## src/rtl/qam16_mixer.sv

```systemverilog
// 16-QAM symbol mapper and carrier mixer. Buffers one symbol ahead, holds each
// symbol for SPS carrier samples, and emits (I*cos - Q*sin) >>> 3.
module qam16_mixer #(
    parameter int SPS = 16,
    parameter int CW  = 16
) (
    input  logic          clk,
    input  logic          rst,
    input  logic          sym_valid,
    input  logic [3:0]    sym_data,
    output logic          sym_ready,
    output logic          carrier_en,
    input  logic [CW-1:0] carrier_sin,
    input  logic [CW-1:0] carrier_cos,
    output logic [15:0]   mod_out,
    output logic          mod_valid,
    output logic          underrun
);

    localparam int CNT_W = (SPS > 1) ? $clog2(SPS) : 1;
    localparam logic [CNT_W-1:0] LAST = CNT_W'(SPS - 1);

    typedef enum logic {
        IDLE,
        RUN
    } state_t;

    state_t            state;
    logic [CNT_W-1:0]  sample_cnt;
    logic [3:0]        next_data;
    logic              next_full;
    logic signed [2:0] cur_i;
    logic signed [2:0] cur_q;
    logic signed [2:0] i_d1;
    logic signed [2:0] q_d1;
    logic              v1;
    logic              v2;
    logic              at_last;
    logic              consume;
    logic              accept;

    logic signed [CW+2:0] i_ext;
    logic signed [CW+2:0] q_ext;
    logic signed [CW+2:0] cos_ext;
    logic signed [CW+2:0] sin_ext;
    logic signed [CW+2:0] p_i;
    logic signed [CW+2:0] p_q;
    logic signed [CW+3:0] diff;
    logic signed [15:0]   scaled;

    // Gray code: 00 -> -3, 01 -> -1, 11 -> +1, 10 -> +3
    function automatic logic signed [2:0] gray_level(input logic [1:0] bits);
        case (bits)
            2'b00:   gray_level = 3'b101;
            2'b01:   gray_level = 3'b111;
            2'b11:   gray_level = 3'b001;
            default: gray_level = 3'b011;
        endcase
    endfunction

    assign at_last    = (state == RUN) && (sample_cnt == LAST);
    assign consume    = next_full && ((state == IDLE) || at_last);
    assign sym_ready  = !rst && (!next_full || consume);
    assign accept     = sym_valid && sym_ready;
    assign carrier_en = !rst && (state == RUN);

    always_ff @(posedge clk) begin
        if (rst) begin
            next_full <= 1'b0;
            next_data <= '0;
        end else if (accept) begin
            next_data <= sym_data;
            next_full <= 1'b1;
        end else if (consume) begin
            next_full <= 1'b0;
        end
    end

    // A symbol arriving on the boundary cycle lands in next_data too late to be seen here
    always_ff @(posedge clk) begin
        if (rst) begin
            state      <= IDLE;
            sample_cnt <= '0;
            underrun   <= 1'b0;
            cur_i      <= '0;
            cur_q      <= '0;
        end else begin
            underrun <= 1'b0;
            case (state)
                IDLE: begin
                    if (next_full) begin
                        state      <= RUN;
                        sample_cnt <= '0;
                    end
                end
                RUN: begin
                    if (at_last) begin
                        sample_cnt <= '0;
                        if (!next_full) begin
                            state    <= IDLE;
                            underrun <= 1'b1;
                        end
                    end else begin
                        sample_cnt <= sample_cnt + 1'b1;
                    end
                end
                default: state <= IDLE;
            endcase
            if (consume) begin
                cur_i <= gray_level(next_data[3:2]);
                cur_q <= gray_level(next_data[1:0]);
            end
        end
    end

    assign i_ext   = {{CW{i_d1[2]}}, i_d1};
    assign q_ext   = {{CW{q_d1[2]}}, q_d1};
    assign cos_ext = {{3{carrier_cos[CW-1]}}, carrier_cos};
    assign sin_ext = {{3{carrier_sin[CW-1]}}, carrier_sin};
    assign diff    = {p_i[CW+2], p_i} - {p_q[CW+2], p_q};
    assign scaled  = 16'(diff >>> 3);

    // Levels are delayed one cycle so they meet the LUT sample they were enabled with
    always_ff @(posedge clk) begin
        if (rst) begin
            i_d1      <= '0;
            q_d1      <= '0;
            v1        <= 1'b0;
            p_i       <= '0;
            p_q       <= '0;
            v2        <= 1'b0;
            mod_out   <= '0;
            mod_valid <= 1'b0;
        end else begin
            i_d1 <= cur_i;
            q_d1 <= cur_q;
            v1   <= carrier_en;
            p_i  <= i_ext * cos_ext;
            p_q  <= q_ext * sin_ext;
            v2   <= v1;
            if (v2) begin
                mod_out   <= scaled;
                mod_valid <= 1'b1;
            end else begin
                mod_out   <= '0;
                mod_valid <= 1'b0;
            end
        end
    end

endmodule

```

## config.mk

```make
export PLATFORM = asap7
export DESIGN_NAME = qam16_mixer
export DESIGN_NICKNAME = d
export VERILOG_FILES = /design/src/rtl/qam16_mixer.sv
export SDC_FILE = /design/constraint.sdc
export NUM_CORES = 1
export LEC_CHECK = 0
export BUFFER_PORTS_ARGS = -buffer_cell BUFx2_ASAP7_75t_R
export CORE_MARGIN = 0.5
export CORE_UTILIZATION = 35
export CORNER = WC
export CTS_CLUSTER_DIAMETER = 25
export DETAILED_ROUTE_END_ITERATION = 10
export HOLD_SLACK_MARGIN = 6.0
export PLACE_DENSITY_LB_ADDON = 0.3
export SYNTH_ARGS = -nofsm -noshare
export SYNTH_HDL_FRONTEND = slang
export SYNTH_SLANG_ARGS = --single-unit
```

## constraint.sdc

```tcl
# times in ps, capacitances in fF
create_clock -name clk -period 850 [get_ports clk]
set_input_delay 170 -clock clk [delete_from_list [all_inputs] [get_ports clk]]
set_output_delay 170 -clock clk [all_outputs]
set_load 10 [all_outputs]
```

==> results of run 1 <==
==> worst max path at each step <==
stage	startpoint	to	slack, ps	cells after the start
finish	i_d1[2]	p_i[13]	39	12
global route	i_d1[2]	p_i[13]	9	12
CTS	i_d1[2]	p_i[13]	37	12
detailed placement	carrier_cos[3]	p_i[13]	-18	13
global placement	carrier_cos[3]	p_i[13]	-10	13
floorplan	i_d1[0]	p_i[13]	7	16
==> layout by cell type (no fill, tap or decap), drive strengths merged <==
cell,count
AND5,6
NOR2,80
DFFHQN,78
FA,31
OA31,5
AO211,3
AND3,17
NOR3,6
AND2,114
AO22,4
INV,90
AO32,5
AO21,35
MAJ,29
OA21,21
OA222,1
OR2,25
OR5,3
NAND2,33
AOI21,16
BUF,93
XOR2,41
XNOR2,57
AO222,1
AND4,3
AOI211,6
AO221,7
OAI22,3
OR3,19
NAND3,4
OR4,4
OA211,24
OA22,1
OAI21,18
==> layer usage <==
| metal | share of wire | global-route usage | up-vias |
|---|---|---|---|
| M1 | - | - | 2741 |
| M2 | 0.45 | 0.154 | 3391 |
| M3 | 0.48 | 0.134 | 171 |
| M4 | 0.047 | 0.0154 | 35 |
| M5 | 0.019 | 0.0155 | 0 |
| M6 | 0 | 0 | 0 |
| M7 | 0 | 0 | - |
==> state kept, by name, summed over array words and instances, names as in the netlist, 2 cells and up <==
name / flops
cur_i: 3
cur_q: 2
i_d1: 3
mod_out: 16
next_data: 4
p_i: 19
p_q: 19
q_d1: 2
sample_cnt: 4
==> power groups by stage <==
stage / clock (mW) / combinational, mW / sequential (mW)
floorplan: 0 / 0.0743 / 0.0980
global route: 0.0750 / 0.0880 / 0.0951
finish: 0.0709 / 0.0835 / 0.0949
CTS: 0.0726 / 0.0841 / 0.0950
detailed placement: 0 / 0.0840 / 0.0985
global placement: 0 / 0.0837 / 0.0986
==> cell families (layout without fill, tap and decap cells) <==
logic type               after synthesis  after routing  share of synthesized area
AO/OA/AOI/OAI                        150            150                      0.177
XOR/XNOR                              98             98                      0.155
adder cells (fa/ha/maj)               60             60                      0.100
buffers and inverters                117            183                     0.0610
flip-flops                            78             78                      0.225
AND/OR/NAND/NOR                      314            314                      0.283
==> cell type report <==
type / instances / area [um^2] / area share
Sequential cell: 78 / 22.7 / 0.205
Timing Repair Buffer: 80 / 5.92 / 0.0534
Clock buffer: 13 / 2.11 / 0.0191
Tap cell: 124 / 3.62 / 0.0326
Inverter: 88 / 3.92 / 0.0354
Multi-Input combinational cell: 622 / 72.4 / 0.653
Clock inverter: 2 / 0.190 / 0.00171
==> stage by stage <==
stage / utilization / hold WS, ps / cells / area [um^2] / power [mW]
detailed placement: 0.383 / 73.6 / 992 / 109 / 0.183
finish: 0.391 / 73.4 / 1007 / 111 / 0.249
CTS: 0.391 / 73.6 / 1007 / 111 / 0.252
global placement: 0.383 / 73.2 / 992 / 109 / 0.182
floorplan: - / 71.7 / 817 / 101 / 0.172
global route: 0.391 / 75.3 / 1007 / 111 / 0.258
==> metrics, run 1 <==
status=complete, no violations; Max VDD drop=879 uV; Post-Place Setup Slack=-17.9 ps; number of cell rows=62; Synth top area share=0.225; post_cts resized=0; Root Buffer=BUFx4; wire per inst=about 1.7 um; Logic pwr share=0.335; worst clock skew=6.74 ps; Fmax=approximately 1200 MHz; Vias=between 6,000 and 7,000; Startpoint Class=register; register area share after synthesis=0.225; HP Class=register to register; top-count cell post-synth=AND2x2; height of the die=18.0 um; R2R Setup Slk=just under 40 ps; HP Start=v1; port buffer count=58; sequential group share of total power=0.381; hold path endpoint=v2; final worst slack=a little under 40 ps; worst skew pair latency=about 95 ps; Core Box Area=284 um^2; Worst-path clk slew=between 30 and 40 ps; post-route setup TNS=0 ps; initial DRC count=74; Syn-to-layout area delta=9.46%; Syn. warnings=1; Final Critical Period=811 ps; Via density=around 6.3; Int Power=175 uW; Sink Count=78; synth unique cells=roughly 40; crit-path cells=BUFx5 -> NOR2x1 -> FAx1 -> XOR2x2 -> FAx1 -> INVx1 -> AO32x1 -> OA211x2 -> OR3x1 -> OA21x2 -> XOR2x2 -> AND2x2; Synth Flop Type=DFFHQNx1; Clk network pwr share=0.284; layout filler cell count=1,438; switching part of the total power=0.294; CTS tree=built; max_cap viols=0; Mapped Cells=roughly 820; FF-to-FF End=p_i[13]; Antenna Violating Nets Remaining=0; DR WL M4=between 70 and 80 um; Avg Cell Area, Syn=0.124 um^2; Syn Std Cell Area=about 100 um^2; Post-synth top cells=114 x AND2x2, 85 x INVx1, 80 x NOR2x1, 78 x DFFHQNx1, 56 x XNOR2x2; final worst path period share=0.954; Antenna Cells=0; CP Max Fanout=11; Relative slew margins=0.405; max incr delay on CP=around 160 ps; Hold Buf Count CTS=0; Slowest cell on crit path=FAx1; Leak Pwr=about 1500 nW; CP Class=register to register; M2 wire length=about 750 um; reg2reg start=i_d1[2]; vias in the first global route=6,130; PwrDens=around 2200 nW/um^2; RSZ-0062 raised after global routing=no; r2r worst-path depth=12; DR WL M3=just over 800 um; synthesized net count=between 800 and 900; first-pass GRT wire length=around 2.8 mm; Crit path max-delay family=adder cells; cell taking the most area after synthesis=DFFHQNx1; routability cong.=roughly 0.52; WHS Path Cells=1; Post-CTS Setup Inserts=0; share of cells above drive strength 1=0.478; Worst Path Arrival=around 890 ps; H-tree Lvls=3; Net Sw Power=73.3 uW; total gr overflow=0; die width=roughly 18 um; Final Hold Fails=0; io pins=slightly below 60; overall global routing resource usage=0.0658; fraction of registers with async set/reset=0; Clock Path Buffers=2; number of synthesized register bits=78; DRT Pass-1 Iters=4; Inserted Clock Buffers=9; largest net degree at the start of global routing=22; final setup violation count=0; buffers and inverters on the worst path=2; Post-route DRC=0; Final Max Tran Viols=0; Critical Path RT=around 900 ps; crit path capture type=register; Tightest Pin Transition=about 190 ps; detailed-route wire length=about 1.7 mm; dominant cells by area after synthesis=DFFHQNx1 22%, AND2x2 9.8%, XNOR2x2 8.9%; # nets final=approximately 950; Initial Utilization=0.357; post-DP HPWL=about 1.4 mm; die area=approximately 320 um^2
No activity file was read; power rests on OpenSTA's default activity.
==> inputs of run 2 (changes only) <==
- RECOVER_POWER: unset -> 100
==> run 2 against run 1 <==
Against the previous run: final cell count unchanged; fmax about the same; critical path depth unchanged; first-iteration DRC count unchanged; non-clock buffer count unchanged; clock power about the same; via count unchanged; critical path type unchanged; critical endpoint unchanged; largest cell class unchanged.
==> metrics, run 2 (synthesized netlist as in run 1, its figures left out) <==
share of cells above drive strength 1=0.477 (was 0.478); Antenna Violating Nets Remaining=0 (unchanged); sequential group share of total power=0.381 (about the same); Crit path max-delay family=adder cells (unchanged); detailed-route wire length=1.66 mm (unchanged); Antenna Cells=0 (unchanged); Regs by FF count=p_i: 19 flops, p_q: 19 flops, mod_out: 16 flops (unchanged); final worst slack=39.1 ps (about the same); Inserted Clock Buffers=9 (unchanged); largest net degree at the start of global routing=22 (unchanged); Worst-path clk slew=37 ps (about the same); vias in the first global route=6,130 (unchanged); Sink Count=78 (unchanged); Worst Path Arrival=885 ps (about the same); Post-route DRC=0 (unchanged); Post-Place Cells=992 (unchanged); Final Hold Fails=0 (unchanged); placed inst area=109 um^2 (unchanged); Via density=6.29 (unchanged); CTS tree=built (unchanged); Slowest cell on crit path=FAx1 (unchanged); layout filler cell count=1,439 (was 1,438); post-DP HPWL=1.40 mm (unchanged); DRT Pass-1 Iters=4 (unchanged); Leak Pwr=1490 nW (about the same); worst skew pair latency=95 ps (about the same); H-tree Lvls=3 (unchanged); Relative slew margins=0.207 (was 0.405); final worst path period share=0.954 (about the same); die area=324 um^2 (unchanged); wire per inst=1.65 um (unchanged); buffers and inverters on the worst path=2 (unchanged); Finished Core Util=0.391 (about the same); Vias=6,338 (unchanged); Final Critical Period=811 ps (about the same); HP Class=register to register (unchanged); overall global routing resource usage=0.0658 (unchanged); port buffer count=58 (unchanged); first-pass GRT wire length=2.77 mm (unchanged); # nets final=949 (unchanged); Hold Buf Count CTS=0 (unchanged); final setup violation count=0 (unchanged); final cell count without fillers=1,007 (unchanged); Initial Utilization=0.357 (unchanged); Logic pwr share=0.335 (about the same); Root Buffer=BUFx4 (unchanged); height of the die=18.0 um (unchanged); max incr delay on CP=157 ps (about the same); Tightest Pin Transition=254 ps (was 190 ps); post-layout instance area=111 um^2 (about the same); most common cell after layout, fill and taps aside=AND2x2 (unchanged); Post-CTS Setup Inserts=0 (unchanged); max_cap viols=0 (unchanged); worst clock skew=6.74 ps (about the same); Clk network pwr share=0.284 (about the same); switching part of the total power=0.294 (about the same); crit path capture type=register (unchanged); PwrDens=2250 nW/um^2 (about the same); Final Max Tran Viols=0 (unchanged); most frequent cells in the layout=114 x AND2x2, 85 x INVx1, 80 x NOR2x1 (was 114 x AND2x2, 84 x INVx1, 80 x NOR2x1); Core Box Area=284 um^2 (unchanged); number of cell rows=62 (unchanged); Max VDD drop=879 uV (unchanged); die width=18.0 um (unchanged); Syn-to-layout area delta=9.44% (was 9.46%); post_cts resized=0 (unchanged); Int Power=175 uW (about the same); routability cong.=0.522 (unchanged); Fmax=1230 MHz (about the same); CP Class=register to register (unchanged); Post-Place Setup Slack=-17.9 ps (unchanged); Net Sw Power=73.2 uW (was 73.3 uW); io pins=59 (unchanged); CP Max Fanout=11 (unchanged); Critical Path RT=924 ps (about the same); crit-path cells=BUFx5 -> NOR2x1 -> FAx1 -> XOR2x2 -> FAx1 -> INVx1 -> AO32x1 -> OA211x2 -> OR3x1 -> OA21x2 -> XOR2x2 -> AND2x2 (unchanged); status=complete, no violations (unchanged); RSZ-0062 raised after global routing=no (unchanged); initial DRC count=74 (unchanged); Startpoint Class=register (unchanged); Clock Path Buffers=2 (unchanged); total gr overflow=0 (unchanged)
[run 2: power by group through the flow]
stage / Sequential, mW / Combinational [mW] / Clock (mW)
floorplan: 0.0980 / 0.0743 / 0
global placement: 0.0986 / 0.0837 / 0
detailed placement: 0.0985 / 0.0840 / 0
CTS: 0.0950 / 0.0841 / 0.0726
global route: 0.0951 / 0.0880 / 0.0750
finish: 0.0949 / 0.0835 / 0.0709
[run 2: metal layers]
layer	GRT usage	up-vias	wire length, um
M2	0.154	3391	746
M5	0.0155	0	32
M3	0.134	171	806
M4	0.0154	35	78
M1	-	2741	-
M6	0	0	0
M7	0	-	0
[run 2: layout make-up]
| class | count | area, um^2 | share of cell area |
|---|---|---|---|
| clock inverters | 2 | 0.190 | 0.00171 |
| inverters | 88 | 3.91 | 0.0352 |
| well taps | 124 | 3.62 | 0.0326 |
| multi-input cells | 622 | 72.4 | 0.653 |
| flip-flops and latches | 78 | 22.7 | 0.205 |
| repair buffers | 80 | 5.92 | 0.0534 |
| clock buffers | 13 | 2.11 | 0.0191 |
[run 2: final timing paths]
path	start	end	slack, ps	cells past startpoint
max reg2reg	i_d1[2]	p_i[13]	39	12
max	i_d1[2]	p_i[13]	39	12
min reg2reg	v1	v2	73	1
min	v1	v2	73	1
[run 2: metrics by stage]
step | hold WS [ps] | power [mW] | TNS (ps)
floorplan | 71.7 | 0.172 | 0
global placement | 73.2 | 0.182 | -18.2
detailed placement | 73.6 | 0.183 | -50.1
CTS | 73.6 | 0.252 | 0
global route | 75.3 | 0.258 | 0
finish | 73.4 | 0.249 | 0
